Note: the PDK is modified. The flow below ran on ASAP7 with modified .lib files, in which the cells' delays, pin capacitances and power were randomly rescaled. The results are therefore not those of the original ASAP7. The other PDK files (.lef, .gds, wire RC) are unchanged.

`src/rtl/priority_enc_if.sv`:
```
// rtl/priority_enc_if.sv - request/result bundle for priority_enc; mask signal present only with PRIORITYENC_MASK_EN.
interface priority_enc_if #(
  parameter int WIDTH = 8,
  parameter int OUT_W = $clog2(WIDTH)
);
  logic             en;
  logic [WIDTH-1:0] in;
`ifdef PRIORITYENC_MASK_EN
  logic [WIDTH-1:0] mask;
`endif
  logic [OUT_W-1:0] out;
  logic [WIDTH-1:0] onehot;
  logic             valid;

`ifdef PRIORITYENC_MASK_EN
  modport master (output en, in, mask, input out, onehot, valid);
  modport slave  (input en, in, mask, output out, onehot, valid);
`else
  modport master (output en, in, input out, onehot, valid);
  modport slave  (input en, in, output out, onehot, valid);
`endif
endinterface

```
`src/rtl/priority_enc.sv`:
```
// rtl/priority_enc.sv - registered highest-index-wins priority encoder; optional request mask via PRIORITYENC_MASK_EN.
module priority_enc #(
  parameter int WIDTH = 8,
  parameter int OUT_W = $clog2(WIDTH)
) (
  input  logic           clk,
  input  logic           rst,
  priority_enc_if.slave  bus
);

  logic [WIDTH-1:0] eff;
  logic [OUT_W-1:0] win_idx;

  logic [OUT_W-1:0] out_d, out_q;
  logic [WIDTH-1:0] onehot_d, onehot_q;
  logic             valid_d, valid_q;

`ifdef PRIORITYENC_MASK_EN
  assign eff = bus.in & bus.mask;
`else
  assign eff = bus.in;
`endif

  // Ascending scan: the last set bit seen is the highest, so it overrides lower ones.
  // The index only ever takes values 0..WIDTH-1, even for non-power-of-two widths.
  always_comb begin
    win_idx = '0;
    for (int i = 0; i < WIDTH; i++) begin
      if (eff[i]) begin
        win_idx = OUT_W'(i);
      end
    end
  end

  always_comb begin
    valid_d  = |eff;
    out_d    = win_idx;
    onehot_d = valid_d ? (WIDTH'(1) << win_idx) : '0;
  end

  always_ff @(posedge clk or posedge rst) begin
    if (rst) begin
      out_q    <= '0;
      onehot_q <= '0;
      valid_q  <= 1'b0;
    end else if (bus.en) begin
      out_q    <= out_d;
      onehot_q <= onehot_d;
      valid_q  <= valid_d;
    end
  end

  assign bus.out    = out_q;
  assign bus.onehot = onehot_q;
  assign bus.valid  = valid_q;

endmodule

```
`src/flat_wrapper.sv`:
```
// flat-port wrapper written by rule: the top's interface ports become plain ports
module priority_enc_flat 
#(
  parameter int WIDTH = 8,
  parameter int OUT_W = $clog2(WIDTH)
)
  (clk, rst, bus_en, bus_in, bus_out, bus_onehot, bus_valid);
  priority_enc_if #(.WIDTH(WIDTH), .OUT_W(OUT_W)) bus_i ();
  input  logic clk;
  input  logic rst;
  input wire logic [$bits(bus_i.en)-1:0] bus_en;
  input wire logic [$bits(bus_i.in)-1:0] bus_in;
  output wire logic [$bits(bus_i.out)-1:0] bus_out;
  output wire logic [$bits(bus_i.onehot)-1:0] bus_onehot;
  output wire logic [$bits(bus_i.valid)-1:0] bus_valid;
  assign bus_i.en = bus_en;
  assign bus_i.in = bus_in;
  assign bus_out = bus_i.out;
  assign bus_onehot = bus_i.onehot;
  assign bus_valid = bus_i.valid;
  priority_enc #(.WIDTH(WIDTH), .OUT_W(OUT_W)) u_core (.clk(clk), .rst(rst), .bus(bus_i));
endmodule
```
`config.mk`:
```
export PLATFORM = asap7
export DESIGN_NAME = priority_enc_flat
export DESIGN_NICKNAME = d
export VERILOG_FILES = /design/src/rtl/priority_enc_if.sv /design/src/rtl/priority_enc.sv /design/src/flat_wrapper.sv
export SDC_FILE = /design/constraint.sdc
export NUM_CORES = 1
export LEC_CHECK = 0
export BC_NLDM_LIB_FILES = /design/modified/asap7sc7p5t_AO_RVT_FF_nldm_211120.lib /design/modified/asap7sc7p5t_INVBUF_RVT_FF_nldm_220122.lib /design/modified/asap7sc7p5t_OA_RVT_FF_nldm_211120.lib /design/modified/asap7sc7p5t_SIMPLE_RVT_FF_nldm_211120.lib /design/modified/asap7sc7p5t_SEQ_RVT_FF_nldm_220123.lib
export BUFFER_PORTS_ARGS = -buffer_cell BUFx3_ASAP7_75t_R
export CAP_MARGIN = 10
export CORE_MARGIN = 1
export CORE_UTILIZATION = 50
export CORNER = BC
export DETAILED_ROUTE_END_ITERATION = 7
export HOLD_SLACK_MARGIN = 3.0
export PLACE_DENSITY = 0.86
export SETUP_SLACK_MARGIN = 10.0
export SLEW_MARGIN = 0
export SYNTH_ARGS = -nofsm -noshare
export SYNTH_HDL_FRONTEND = slang
export SYNTH_SLANG_ARGS = --single-unit
```
`constraint.sdc`:
```
# times in ps, capacitances in fF
create_clock -name clk -period 290 [get_ports clk]
set_clock_uncertainty 5 [all_clocks]
set_input_delay 43.5 -clock clk [delete_from_list [all_inputs] [get_ports clk]]
set_output_delay 43.5 -clock clk [all_outputs]
set_load 3 [all_outputs]
```
`asap7_excerpts/config.mk`:
```
# Some lines of asap7/config.mk
# A value set with ?= is a default, which the design's own settings replace.
export DONT_USE_CELLS          = *x1p*_ASAP7* *xp*_ASAP7*
export DONT_USE_CELLS          += SDF* ICG*
export PLACE_DENSITY ?= 0.60
export MIN_ROUTING_LAYER       ?= M2
export MIN_CLK_ROUTING_LAYER   ?= M4
export MAX_ROUTING_LAYER       ?= M7
```
`asap7_excerpts/tech.lef`:
```
# Some lines of asap7/lef/asap7_tech_1x_201209.lef
LAYER M1
  TYPE ROUTING ;
  DIRECTION VERTICAL ;
  PITCH 0.036 ;
  WIDTH 0.018 ;
END M1
LAYER M2
  TYPE ROUTING ;
  DIRECTION HORIZONTAL ;
  WIDTH 0.018 ;
  PITCH 0.045 0.036 ;
END M2
LAYER M3
  TYPE ROUTING ;
  DIRECTION VERTICAL ;
  PITCH 0.036 ;
  WIDTH 0.018 ;
END M3
LAYER M4
  TYPE ROUTING ;
  DIRECTION HORIZONTAL ;
  PITCH 0.048 ;
  WIDTH 0.024 ;
END M4
LAYER M5
  TYPE ROUTING ;
  DIRECTION VERTICAL ;
  PITCH 0.048 ;
  WIDTH 0.024 ;
END M5
LAYER M6
  TYPE ROUTING ;
  DIRECTION HORIZONTAL ;
  PITCH 0.064 ;
  WIDTH 0.032 ;
END M6
LAYER M7
  TYPE ROUTING ;
  DIRECTION VERTICAL ;
  PITCH 0.064 ;
  WIDTH 0.032 ;
  TYPE ROUTING ;
  DIRECTION VERTICAL ;
END M7
# Some lines of asap7/lef/asap7sc7p5t_28_R_1x_220121a.lef
SITE asap7sc7p5t
  CLASS CORE ;
  SIZE 0.054 BY 0.270 ;
END asap7sc7p5t
```
`asap7_excerpts/setRC.tcl`:
```
# Some lines of asap7/setRC.tcl
# kohm/um and fF/um, for estimates until the routed wires are extracted.
set_layer_rc -layer M2 -resistance 4.62311E-02 -capacitance 1.84542E-01
set_layer_rc -layer M3 -resistance 3.63251E-02 -capacitance 1.53955E-01
set_layer_rc -layer M4 -resistance 2.03083E-02 -capacitance 1.89434E-01
set_layer_rc -layer M5 -resistance 1.93005E-02 -capacitance 1.71593E-01
set_layer_rc -layer M6 -resistance 1.18619E-02 -capacitance 1.76146E-01
set_layer_rc -layer M7 -resistance 1.25311E-02 -capacitance 1.47030E-01
set_wire_rc -signal -resistance 3.23151E-02 -capacitance 1.73323E-01
set_wire_rc -clock -resistance 5.13971E-02 -capacitance 1.44549E-01
```
`asap7_excerpts/modified/cells.lib`:
```
/* modified .lib (not the original values) */
/* Excerpt of the modified library that the flow read. It holds, for a selection of cell families,
   the type with the most total area after synthesis (run 1). Some cells of the worst setup path
   after layout (run 1) are included. Delay tables are given for some arcs of that path, cut to the
   rows and columns near its slews and loads. Where several tables fit an arc's edges, the slowest
   sets its delay; tables that set no delay on this path are left out. Further tables are examples,
   with their first few index points only. Units and nominal conditions, the same in each file, are
   given once. Everything else is left out. */
/* /design/modified/asap7sc7p5t_AO_RVT_FF_nldm_211120.lib (modified) */
library (asap7sc7p5t_AO_RVT_FF_nldm_211120) {
  delay_model : table_lookup;
  capacitive_load_unit (1,ff);
  leakage_power_unit : "1pW";
  time_unit : "1ps";
  voltage_unit : "1V";
  input_threshold_pct_fall : 50;
  input_threshold_pct_rise : 50;
  nom_voltage : 0.77;
  output_threshold_pct_fall : 50;
  output_threshold_pct_rise : 50;
  slew_lower_threshold_pct_fall : 10;
  slew_lower_threshold_pct_rise : 10;
  slew_upper_threshold_pct_fall : 90;
  slew_upper_threshold_pct_rise : 90;
  lu_table_template (delay_template_7x7_x1) {
    variable_1 : input_net_transition;
    variable_2 : total_output_net_capacitance;
  }
  cell (AO21x1_ASAP7_75t_R) {
    area : 0.08748;
    leakage_power () {
      value : 72.9934;
    }
    pin (Y) {
      direction : output;
      function : "(A1 * A2) + (B)";
      timing () {
        related_pin : "A1";
        timing_sense : positive_unate;
        timing_type : combinational;
        cell_rise (delay_template_7x7_x1) {
          index_1 ("5, 10");
          index_2 ("0.72, 1.44");
          values ( \
            "9.72135, 11.5147", \
            "10.4135, 12.2098" \
          );
        }
      }
    }
    pin (A1) {
      direction : input;
      capacitance : 0.719209;
    }
    pin (A2) {
      direction : input;
      capacitance : 0.735641;
    }
    pin (B) {
      direction : input;
      capacitance : 0.735977;
    }
  }
}
/* /design/modified/asap7sc7p5t_INVBUF_RVT_FF_nldm_220122.lib (modified) */
library (asap7sc7p5t_INVBUF_RVT_FF_nldm_211120) {
  lu_table_template (delay_template_7x7_x1) {
    variable_1 : input_net_transition;
    variable_2 : total_output_net_capacitance;
  }
  power_lut_template (power_template_7x7_x1) {
    variable_1 : input_transition_time;
    variable_2 : total_output_net_capacitance;
  }
  cell (BUFx12f_ASAP7_75t_R) {
    area : 0.26244;
    leakage_power () {
      value : 516.641;
    }
    pin (Y) {
      direction : output;
      function : "A";
    }
    pin (A) {
      direction : input;
      capacitance : 2.54971;
    }
  }
  cell (BUFx3_ASAP7_75t_R) {
    area : 0.08748;
    pin (Y) {
      direction : output;
      function : "A";
      timing () {
        related_pin : "A";
        timing_sense : positive_unate;
        timing_type : combinational;
        cell_rise (delay_template_7x7_x1) {
          index_1 ("5, 10");
          index_2 ("5.76, 11.52, 23.04, 46.08");
          values ( \
            "9.7011, 12.8899, 19.0595, 31.2952", \
            "10.5986, 13.7829, 19.9533, 32.1872" \
          );
        }
      }
    }
    pin (A) {
      direction : input;
      capacitance : 0.679643;
    }
  }
  cell (INVx1_ASAP7_75t_R) {
    area : 0.04374;
    leakage_power () {
      value : 55.7737;
    }
    pin (Y) {
      direction : output;
      function : "!A";
      internal_power () {
        related_pin : "A";
        rise_power (power_template_7x7_x1) {
          index_1 ("5, 10, 20");
          index_2 ("0.72, 1.44, 2.88");
          values ( \
            "0.159236, 0.163999, 0.167906", \
            "0.153317, 0.156183, 0.159084", \
            "0.155385, 0.156505, 0.157439" \
          );
        }
      }
    }
    pin (A) {
      direction : input;
      capacitance : 0.758925;
    }
  }
  cell (INVx8_ASAP7_75t_R) {
    area : 0.1458;
    pin (Y) {
      direction : output;
      function : "!A";
      timing () {
        related_pin : "A";
        timing_sense : negative_unate;
        timing_type : combinational;
        cell_fall (delay_template_7x7_x1) {
          index_1 ("10, 20, 40");
          index_2 ("5.76, 11.52");
          values ( \
            "6.18241, 8.40442", \
            "7.69278, 10.5786", \
            "9.49117, 13.4555" \
          );
        }
      }
    }
    pin (A) {
      direction : input;
      capacitance : 5.68474;
    }
  }
}
/* /design/modified/asap7sc7p5t_OA_RVT_FF_nldm_211120.lib (modified) */
library (asap7sc7p5t_OA_RVT_FF_nldm_211120) {
  lu_table_template (delay_template_7x7_x1) {
    variable_1 : input_net_transition;
    variable_2 : total_output_net_capacitance;
  }
  cell (OAI22x1_ASAP7_75t_R) {
    area : 0.1458;
    leakage_power () {
      value : 115.275;
    }
    pin (Y) {
      direction : output;
      function : "(!A1 * !A2) + (!B1 * !B2)";
      timing () {
        related_pin : "B1";
        timing_sense : negative_unate;
        timing_type : combinational;
        when : "(A1 * A2 * !B2)";
        cell_rise (delay_template_7x7_x1) {
          index_1 ("10, 20, 40");
          index_2 ("0.72, 1.44");
          values ( \
            "8.40828, 9.94922", \
            "10.0728, 11.7795", \
            "12.5412, 14.5909" \
          );
        }
      }
    }
    pin (A1) {
      direction : input;
      capacitance : 1.00602;
    }
    pin (A2) {
      direction : input;
      capacitance : 1.12156;
    }
    pin (B1) {
      direction : input;
      capacitance : 0.927688;
    }
    pin (B2) {
      direction : input;
      capacitance : 1.04938;
    }
  }
}
/* /design/modified/asap7sc7p5t_SIMPLE_RVT_FF_nldm_211120.lib (modified) */
library (asap7sc7p5t_SIMPLE_RVT_FF_nldm_250407) {
  lu_table_template (delay_template_7x7) {
    variable_1 : input_net_transition;
    variable_2 : total_output_net_capacitance;
  }
  power_lut_template (power_template_7x7) {
    variable_1 : input_transition_time;
    variable_2 : total_output_net_capacitance;
  }
  cell (AND3x1_ASAP7_75t_R) {
    area : 0.08748;
    cell_leakage_power : 61.2582;
    leakage_power () {
      value : 61.2582;
    }
    pin (Y) {
      direction : output;
      function : "(A * B * C)";
      timing () {
        related_pin : "A";
        timing_sense : positive_unate;
        timing_type : combinational;
        cell_rise (delay_template_7x7) {
          index_1 ("5, 10");
          index_2 ("0.72, 1.44");
          values ( \
            "11.3844, 13.2347", \
            "12.292, 14.132" \
          );
        }
      }
    }
    pin (A) {
      direction : input;
      capacitance : 0.666388;
    }
    pin (B) {
      direction : input;
      capacitance : 0.624696;
    }
    pin (C) {
      direction : input;
      capacitance : 0.658325;
    }
  }
  cell (NOR3x1_ASAP7_75t_R) {
    area : 0.16038;
    cell_leakage_power : 66.9116;
    leakage_power () {
      value : 66.9116;
    }
    pin (Y) {
      direction : output;
      function : "(!A * !B * !C)";
      timing () {
        related_pin : "A";
        timing_sense : negative_unate;
        timing_type : combinational;
        cell_rise (delay_template_7x7) {
          index_1 ("5, 10");
          index_2 ("0.72, 1.44, 2.88");
          values ( \
            "4.64986, 6.0805, 8.83084", \
            "5.59424, 7.04404, 9.80212" \
          );
        }
      }
    }
    pin (A) {
      direction : input;
      capacitance : 1.32041;
    }
    pin (B) {
      direction : input;
      capacitance : 1.28477;
    }
    pin (C) {
      direction : input;
      capacitance : 1.24862;
    }
  }
  cell (OR3x1_ASAP7_75t_R) {
    area : 0.08748;
    cell_leakage_power : 111.394;
    leakage_power () {
      value : 111.394;
    }
    pin (Y) {
      direction : output;
      function : "(A) + (B) + (C)";
      internal_power () {
        related_pin : "C";
        rise_power (power_template_7x7) {
          index_1 ("5, 10");
          index_2 ("0.72, 1.44, 2.88");
          values ( \
            "0.31097, 0.321147, 0.329499", \
            "0.303229, 0.311321, 0.320905" \
          );
        }
      }
    }
    pin (A) {
      direction : input;
      capacitance : 0.830193;
    }
    pin (B) {
      direction : input;
      capacitance : 0.778747;
    }
    pin (C) {
      direction : input;
      capacitance : 0.82076;
    }
  }
  cell (OR5x2_ASAP7_75t_R) {
    area : 0.13122;
    pin (Y) {
      direction : output;
      function : "(A) + (B) + (C) + (D) + (E)";
      timing () {
        related_pin : "A";
        timing_sense : positive_unate;
        timing_type : combinational;
        cell_fall (delay_template_7x7) {
          index_1 ("10, 20, 40");
          index_2 ("2.88, 5.76");
          values ( \
            "38.2263, 44.1895", \
            "40.7514, 46.7118", \
            "46.3695, 52.3148" \
          );
        }
      }
    }
    pin (A) {
      direction : input;
      capacitance : 0.720424;
    }
    pin (B) {
      direction : input;
      capacitance : 0.66363;
    }
    pin (C) {
      direction : input;
      capacitance : 0.661104;
    }
    pin (D) {
      direction : input;
      capacitance : 0.660946;
    }
    pin (E) {
      direction : input;
      capacitance : 0.714252;
    }
  }
  cell (TIEHIx1_ASAP7_75t_R) {
    area : 0.04374;
    cell_leakage_power : 1.53078;
    leakage_power () {
      value : 1.53078;
    }
    pin (H) {
      direction : output;
      function : "1";
    }
  }
}
/* /design/modified/asap7sc7p5t_SEQ_RVT_FF_nldm_220123.lib (modified) */
library (asap7sc7p5t_SEQ_RVT_FF_nldm_220123) {
  lu_table_template (delay_template_7x7) {
    variable_1 : input_net_transition;
    variable_2 : total_output_net_capacitance;
  }
  power_lut_template (passive_power_template_7x1) {
    variable_1 : input_transition_time;
  }
  cell (DFFASRHQNx1_ASAP7_75t_R) {
    area : 0.37908;
    leakage_power () {
      value : 261.219;
    }
    pin (QN) {
      direction : output;
      function : "IQN";
      timing () {
        related_pin : "CLK";
        timing_sense : non_unate;
        timing_type : rising_edge;
        cell_rise (delay_template_7x7) {
          index_1 ("5, 10");
          index_2 ("0.72, 1.44");
          values ( \
            "33.6189, 36.833", \
            "34.9977, 38.2209" \
          );
        }
      }
    }
    pin (CLK) {
      direction : input;
      capacitance : 0.427679;
      internal_power () {
        when : "(!D * !RESETN * !SETN * !QN)";
        rise_power (passive_power_template_7x1) {
          index_1 ("5, 10");
          values ( \
            "0.317775, 0.313177" \
          );
        }
      }
    }
    pin (D) {
      direction : input;
      capacitance : 0.529915;
    }
    pin (RESETN) {
      direction : input;
      capacitance : 0.682473;
    }
    pin (SETN) {
      direction : input;
      capacitance : 0.989791;
    }
    ff (IQN,IQNN) {
      clear : "!SETN";
      clocked_on : "CLK";
      next_state : "!D";
      preset : "!RESETN";
    }
  }
}
```
The following results are with the modified .lib, not the original.
### Word level (Yosys, flattened, before mapping)

Cells that the tools add are included.

* shift operators: 1
* multiplexer cells: 8
* reduce and logical (&&, ||, !) cells: 1

Operators with widths (count)
* 2-to-1 mux 3 bit: 4
* 2-to-1 mux 8 bit: 1
* OR reduction 8 bit: 1
* left shift 1 x 3 -> 8 bit, first input constant: 1
* 2-to-1 mux 2 bit: 2
* 2-to-1 mux 1 bit: 1

* flip-flop bits (word level): 12
* input bits: 11
* output and inout bits: 12
* word-level logic and storage cells: 13

### Depth between registers and ports, before layout

Gate-level depths: netlist (run 1).

* depth in word-level cells: 9
* mapped depth: 5
* mapped depth without buffers: 4

### Worst setup path before layout (run 1)

Ideal clock, no wire load.

* path type: input -> register
* start point: in bus_en
* end point: reg u_core.onehot_q[1], in the netlist u_core.bus.onehot[1]
* setup time: 13.7 ps
* arrival: 133.1 ps
* path slack: 138.1 ps
* cell stages on the path: 5
* path through: BUFx12f -> INVx8 -> OR5x2 -> OR3x1 -> OAI22x1

RTL lines
* from (decl): RTL line flat_wrapper.sv:11 `input wire logic [$bits(bus_i.en)-1:0] bus_en;`
* to (signal assigned): RTL line priority_enc.sv:48 `onehot_q <= onehot_d;`
* to (decl): RTL line priority_enc.sv:15 `logic [WIDTH-1:0] onehot_d, onehot_q;`

### The excerpt's cells in the synthesized netlist (run 1)

Instances and area
* DFFASRHQNx1: count 12, area of all instances 4.549 µm²
* INVx1: count 16, area of all instances 0.700 µm²
* OR3x1: count 4, area of all instances 0.350 µm²
* NOR3x1: count 2, area of all instances 0.321 µm²
* OAI22x1: count 2, area of all instances 0.292 µm²
* AO21x1: count 3, area of all instances 0.262 µm²
* BUFx12f: count 1, area of all instances 0.262 µm²
* AND3x1: count 2, area of all instances 0.175 µm²
* INVx8: count 1, area of all instances 0.146 µm²
* OR5x2: count 1, area of all instances 0.131 µm²
* TIEHIx1: count 1, area of all instances 0.044 µm²
* types not in the excerpt (10): count 15, area of all instances 1.648 µm²
* all cells: count 60, area of all instances 8.879 µm²

### Worst setup path after layout (run 1), arc by arc

Extracted parasitics: loads include the wires, and delays are computed at the effective capacitance, not at the whole load.

* path type: input -> register
* arrival at the input port: 43.5 ps

Arcs
* BUFx3: pins A -> Y, edges rise -> rise, input wire delay 0.0 ps, slew at the input 0.2 ps, output load 12.01 fF, arc delay 11.3 ps
* INVx8: pins A -> Y, edges rise -> fall, input wire delay 1.7 ps, slew at the input 18.1 ps, output load 9.98 fF, arc delay 8.9 ps
* OR5x2: pins A -> Y, edges fall -> fall, input wire delay 1.1 ps, slew at the input 13.2 ps, output load 5.19 fF, arc delay 43.6 ps
* OR3x1: pins C -> Y, edges fall -> fall, input wire delay 0.5 ps, slew at the input 26.1 ps, output load 1.63 fF, arc delay 27.2 ps
* OAI22x1: pins B1 -> Y, edges fall -> rise, input wire delay 0.1 ps, slew at the input 14.0 ps, output load 0.73 fF, arc delay 9.1 ps

* arrival: 147.1 ps
* required time: 289.0 ps
* path slack: 141.8 ps

The following results are with the modified .lib, not the original.
==> qor.txt, run 1 <==
Outcome - finished, final reports clean
DIE WIDTH - 6.21 µm
CP max FO - 10
Flop pwr share - 0.334
Sw Ratio - 0.255
Overall power - 0.141 mW
Post-Route Setup TNS - 0 ps
Layout area overhead - 38.4%
Total GRT Usage - 0.0564
CTS tree - built
Slew @ Worst Pin - 65.3 ps
Clk pwr share - 0.445
Crit path capture type - flip-flop
Worst vdd ir - 4.29 mV
Skew-Pair Late Insertion Delay - 17 ps
Pins over their slew limit - 0
RR Startpoint - u_core.bus.onehot[0]
Final Cycle Share - 0.511
Worst R2R Path Depth - 2
Pwr per Cell Area - 11,400 nW/µm²
Antenna diodes - 0
Yosys warns - 1
Hold buffers post-CTS - 0
Worst EP arrival - 147 ps
Fillers - 95
Synth area leader - DFFASRHQNx1
Critical Path Source Type - input pin
M4 Use GR - 0.0410
DRT iter0 DRCs - 0
Initial core utilization - 0.527
Post-cts repair resize count - 0
Cell area after synthesis - 8.88 µm²
Leading cell type by number of instances after synthesis - INVx1
CTS clk-pin slew, worst paths - 9 ps
GPL Wtd Cong - 0.486
Async set-reset flop share out of synthesis - 1.00
Count of cell types in the netlist - 21
Final Util - 0.730
FF-to-FF End - u_core.bus.onehot[0]
Largest net degree at the start of global routing - 13
Antenna Nets Post-Route - 0
First-pass GRT wire length - 251 µm
Num CTS Buffers - 3
Clock sink total - 12
Synthesized flop and latch total - 12
Fin crit period - 148 ps
Slew HR - 0.796
MaxCap Viol Count - 0
Ratio of cells with drive above 1 in the final layout - 0.344
GR Overflow Total - 0
Post-DP HPWL - 132 µm
Final hold vios - 0
Clock buffer depth - 2
GRT M2 Usage - 0.0918
Crit path required time - 289 ps
Vias/cell - 5.40
Post-synth top cells - INVx1 (16), DFFASRHQNx1 (12), OR3x1 (4), AO21x1 (3), NOR2x1 (3)
Sequential area share after synthesis - 0.512
Vert. Die Dim - 6.21 µm
DIE AREA - 38.6 µm²
Core Footprint - 16.8 µm²
I/O pins - 23
Hold depth - 2
Switching power - 0.0358 mW
Routing layer with the top usage in global route - M3
Count of input and output buffers - 22
Vias in the first global route - 642
Static leakage - 7.08 nW
H-tree depth - 1
Root Buffer - BUFx2
Remaining DRCs - 0
Synth Area per Inst - 0.148 µm²
Hold path start - bus_en
DRT Wirelength - 156 µm
Row count - 15
Combinational power share - 0.221
Non-Filler Instances - 126
Peak Freq - 6750 MHz
DRT Pass-1 Iters - 1
Nets - 108
Worst Hold Path EP - u_core.bus.onehot[3]
Final setup fails - 0
WS Path Type - in -> reg
Via count - 681
Syn Inst Count - 60
Post-synth top area share - 0.512
Class of the worst hold path - in -> reg
Dominant synthesized flop cell - DFFASRHQNx1
Setup repair bufs after CTS - 0
Drt wl/cell - 1.24 µm
M3 global-route usage - 0.107
RSZ-0062 raised after global routing - no
Synth top area cells - DFFASRHQNx1 (51%), INVx1 (7.9%), OR3x1 (3.9%)
Placed cells - 122
Worst R2R Setup Slack - 213 ps
Cell Int Power - 0.105 mW
-- power groups by stage --
stage                     Sequential, mW  Clock (mW)  Combinational [mW]
after floorplan                   0.0475           0              0.0180
after global placement            0.0476           0              0.0308
after detailed placement          0.0477           0              0.0311
after CTS                         0.0469      0.0633              0.0311
after global routing              0.0469      0.0648              0.0323
final                             0.0469      0.0626              0.0311
-- state kept, by name, indices dropped and copies added, names as in the netlist --
name	flops
u_core.bus.onehot	8
u_core.bus.out	3
u_core.bus.valid	1
-- routing by layer --
metal / vias up / routed length, µm
M7: - / 0
M6: 0 / 0
M5: 0 / 12
M4: 16 / 23
M3: 57 / 73
M2: 353 / 47
M1: 255 / -
-- logic make-up (layout without fill, tap and decap cells) --
group / count (synthesis) / count (layout) / synth area share
buffers and inverters: 18 / 43 / 0.125
AO/OA/AOI/OAI: 14 / 14 / 0.187
flip-flops: 12 / 12 / 0.512
AND/OR/NAND/NOR: 15 / 15 / 0.171
other: 1 / 12 / 0.00493
-- worst max path at each step --
| stage | end | cells after the start | start |
|---|---|---|---|
| final | u_core.bus.onehot[1] | 5 | bus_en |
| after global routing | u_core.bus.onehot[1] | 5 | bus_en |
| after CTS | u_core.bus.onehot[1] | 5 | bus_en |
| after detailed placement | u_core.bus.onehot[1] | 5 | bus_en |
| after global placement | u_core.bus.onehot[1] | 5 | bus_en |
| after floorplan | u_core.bus.onehot[1] | 5 | bus_en |
-- metrics by stage --
stage          cell area (µm²)  setup slack (ps)  hold slack, ps
2_1_floorplan             9.36               138            26.4
3_3_place_gp              11.9               128            28.1
3_5_place_dp              11.9               126            28.1
4_1_cts                   12.3               144            27.2
5_1_grt                   12.3               141            27.0
6_report                  12.3               142            28.2
-- layout by cell type, fill, tap and decap left out, types with 3 or more instances in the layout --
| master | n |
|---|---|
| AO21x1 | 3 |
| INVx1 | 16 |
| TIEHIx1 | 12 |
| BUFx2 | 3 |
| BUFx3 | 22 |
| NOR2x1 | 3 |
| OR3x1 | 4 |
| DFFASRHQNx1 | 12 |
-- worst max-delay path, stage by stage --
cell	delay (ps)
BUFx3	11
INVx8	9
OR5x2	44
OR3x1	27
OAI22x1	9
-- cell type report --
class,instances,area (µm²),share of cell area
inverters,17,0.846,0.0688
multi-input cells,29,3.18,0.259
flip-flops and latches,12,4.55,0.370
repair buffers,22,1.92,0.157
tie cells,12,0.525,0.0427
clock buffers,4,0.394,0.0320
well taps,30,0.875,0.0712
No activity file was read; power rests on OpenSTA's default activity.
==> run 2, diff against run 1 <==
--- a/config.mk
+++ b/config.mk
@@ -5,6 +5,7 @@
 export SDC_FILE = /design/constraint.sdc
 export NUM_CORES = 1
 export LEC_CHECK = 0
+export ABC_AREA = 1
 export BC_NLDM_LIB_FILES = /design/modified/asap7sc7p5t_AO_RVT_FF_nldm_211120.lib /design/modified/asap7sc7p5t_INVBUF_RVT_FF_nldm_220122.lib /design/modified/asap7sc7p5t_OA_RVT_FF_nldm_211120.lib /design/modified/asap7sc7p5t_SIMPLE_RVT_FF_nldm_211120.lib /design/modified/asap7sc7p5t_SEQ_RVT_FF_nldm_220123.lib
 export BUFFER_PORTS_ARGS = -buffer_cell BUFx3_ASAP7_75t_R
 export CAP_MARGIN = 10
@@ -13,7 +14,7 @@
 export CORNER = BC
 export DETAILED_ROUTE_END_ITERATION = 7
 export HOLD_SLACK_MARGIN = 3.0
-export PLACE_DENSITY = 0.86
+export PLACE_DENSITY = 0.85
 export SETUP_SLACK_MARGIN = 10.0
 export SLEW_MARGIN = 0
 export SYNTH_ARGS = -nofsm -noshare
==> constraint.sdc (replaced) <==
# times in ps, capacitances in fF
create_clock -name clk -period 140 [get_ports clk]
set_clock_uncertainty 5 [all_clocks]
set_input_delay 21 -clock clk [delete_from_list [all_inputs] [get_ports clk]]
set_output_delay 21 -clock clk [all_outputs]
set_load 3 [all_outputs]
The following results are with the modified .lib, not the original.
==> qor.txt, run 2 <==
Initial core utilization - 0.528 (+0.000633)
Pins over their slew limit - 0 (unchanged)
Antenna diodes - 0 (unchanged)
RSZ-0062 raised after global routing - no
Hold buffers post-CTS - 0 (unchanged)
Layout area overhead - 35.4%
Num CTS Buffers - 3 (unchanged)
Peak Freq - 9630 MHz
WS Path Type - reg -> out
DIE WIDTH - 6.52 µm (+4.9%)
GR Overflow Total - 0 (unchanged)
Syn Inst Count - 83 (+38%)
DIE AREA - 42.5 µm² (+10%)
Final hold vios - 0 (unchanged)
Slew HR - 0.799 (+0.00291)
Worst EP arrival - 78 ps (-69 ps)
Count of cell types in the netlist - 16 (-24%)
Static leakage - 7.91 nW (+12%)
RR Startpoint - u_core.bus.out[0]
Synth Area per Inst - 0.123 µm² (-17%)
Slew @ Worst Pin - 64.4 ps (-0.932 ps)
Clock buffer depth - 2 (unchanged)
Ratio of cells with drive above 1 in the final layout - 0.286 (-0.0580)
Post-DP HPWL - 140 µm (+5.7%)
Row count - 16 (+1)
Total GRT Usage - 0.0556 (-0.000830)
Worst vdd ir - 6.43 mV (+50%)
Vias in the first global route - 763 (+19%)
MaxCap Viol Count - 0 (unchanged)
Final Hold Slack - 6.05 ps (-22.1 ps)
Outcome - finished, final reports clean
Nets - 131 (+21%)
FF+latch area - 4.55 µm² (unchanged)
Count of input and output buffers - 22 (unchanged)
Hold path start - bus_in[6]
Synth top area cells - DFFASRHQNx1 (45%), OAI21x1 (13%), INVx1 (12%)
Pwr per Cell Area - 21,800 nW/µm² (+91%)
Worst R2R Path Depth - 3 (+1)
DRT iter0 DRCs - 12 (+12)
Via count - 719 (+5.6%)
Crit path required time - 114 ps (-175 ps)
Area occupied by multi-input gates - 4.17 µm² (+31%)
CTS tree - built
Crit path capture type - output pin
Sequential area share after synthesis - 0.445 (-0.0672)
Post-Route Setup TNS - 0 ps (unchanged)
Drt wl/cell - 1.04 µm (-16%)
Critical Path Source Type - flip-flop
Vias/cell - 4.76 (-12%)
Dominant synthesized flop cell - DFFASRHQNx1
Post-cts repair resize count - 0 (unchanged)
Async set-reset flop share out of synthesis - 1.00 (unchanged)
Class of the worst hold path - in -> reg
Synthesized flop and latch total - 12 (unchanged)
H-tree depth - 1 (unchanged)
Antenna Nets Post-Route - 0 (unchanged)
Remaining DRCs - 0 (unchanged)
Synth area leader - DFFASRHQNx1
Most frequent cells in the layout - INVx1 (28), BUFx3 (22), NOR2x1 (12), DFFASRHQNx1 (12), TIEHIx1 (12)
Hold depth - 2 (unchanged)
Vert. Die Dim - 6.52 µm (+4.9%)
Fin crit period - 104 ps
Largest register FFs - 8 (unchanged)
Leading cell type by number of instances after synthesis - INVx1
CP startpoint - u_core.bus.onehot[7]
Most common cell after layout, fill and taps aside - INVx1
Yosys warns - 1 (unchanged)
GPL Wtd Cong - 0.479 (-1.6%)
First-pass GRT wire length - 300 µm (+20%)
Fillers - 100 (+5.3%)
DRT Wirelength - 157 µm (+0.64%)
Final Cycle Share - 0.742
Final setup fails - 0 (unchanged)
Root Buffer - BUFx2
Post-synth top area share - 0.445 (-0.0672)
Cell area after synthesis - 10.2 µm² (+15%)
CTS clk-pin slew, worst paths - 9 ps (about the same)
DRT Pass-1 Iters - 2 (+1)
Post-synth top cells - INVx1 (28), DFFASRHQNx1 (12), NOR2x1 (12), OAI21x1 (11)
Core Footprint - 19.4 µm² (+15%)
I/O pins - 23 (unchanged)
Skew-Pair Late Insertion Delay - 17 ps (about the same)
Setup repair bufs after CTS - 0 (unchanged)
Largest net degree at the start of global routing - 13 (unchanged)
CP max FO - 2 (-8)
Clock sink total - 12 (unchanged)
-- run 2: cell types whose count changed after synthesis, moves of 2 or more --
cell	delta
OR3x1	-4
NAND2x1	+4
NOR3x1	-2
AOI21x1	+2
OAI22x1	-2
OAI21x1	+11
NOR2x1	+9
INVx1	+12
INVx2	+2
AO21x1	-2
AND3x1	-2
-- run 2: critical path, stage by stage, from the launching register on --
cell	delay, ps
DFFASRHQNx1	41
INVx1	10
BUFx3	9
-- run 2: routing by layer --
metal  routed length [µm]  share of wire  global-route usage
M2                     54           0.34               0.107
M3                     75           0.48               0.110
M4                     12          0.076              0.0170
M5                     14          0.089              0.0389
M6                      0              0                   0
M7                      0              0                   0
-- run 2: final cells by class --
| class | count | share of cell area |
|---|---|---|
| tie | 12 | 0.0379 |
| sequential | 12 | 0.329 |
| tap | 32 | 0.0674 |
| inverter | 30 | 0.0969 |
| multi-input combinational | 39 | 0.301 |
| clock buffer | 4 | 0.0285 |
| timing repair buffer | 22 | 0.139 |
-- run 2: power breakdown --
part           internal [mW]  switching [mW]  leakage (nW)
sequential            0.0935         0.00373          1.83
clock                 0.0908          0.0390         0.280
combinational         0.0370          0.0380          5.80
total                  0.221          0.0807          7.91
-- run 2: cell families (layout without fill, tap and decap cells) --
group,count (synthesis),after routing,synth area share
buffers and inverters,31,56,0.143
AO/OA/AOI/OAI,21,21,0.237
AND/OR/NAND/NOR,18,18,0.171
flip-flops,12,12,0.445
other,1,12,0.00428
-- run 2: final timing paths --
check,endpoint,slack [ps]
setup / recovery,bus_onehot[7],36
hold / removal,u_core.bus.onehot[6],6
setup reg to reg,u_core.bus.out[0],64
hold reg to reg,u_core.bus.onehot[7],30
max in group asynchronous,u_core.bus.onehot[2],110
min in group asynchronous,u_core.bus.onehot[1],9
-- run 2: through the flow --
step           total power, mW  setup WS (ps)   util  cells  instance area [µm²]
3_3_place_gp             0.173           45.9  0.694    147                 13.4
3_5_place_dp             0.174           45.2  0.694    147                 13.4
4_1_cts                  0.304           36.0  0.715    151                 13.8
6_report                 0.302           36.2  0.715    151                 13.8
2_1_floorplan            0.142           56.3      -     94                 10.7
5_1_grt                  0.311           33.4  0.715    151                 13.8
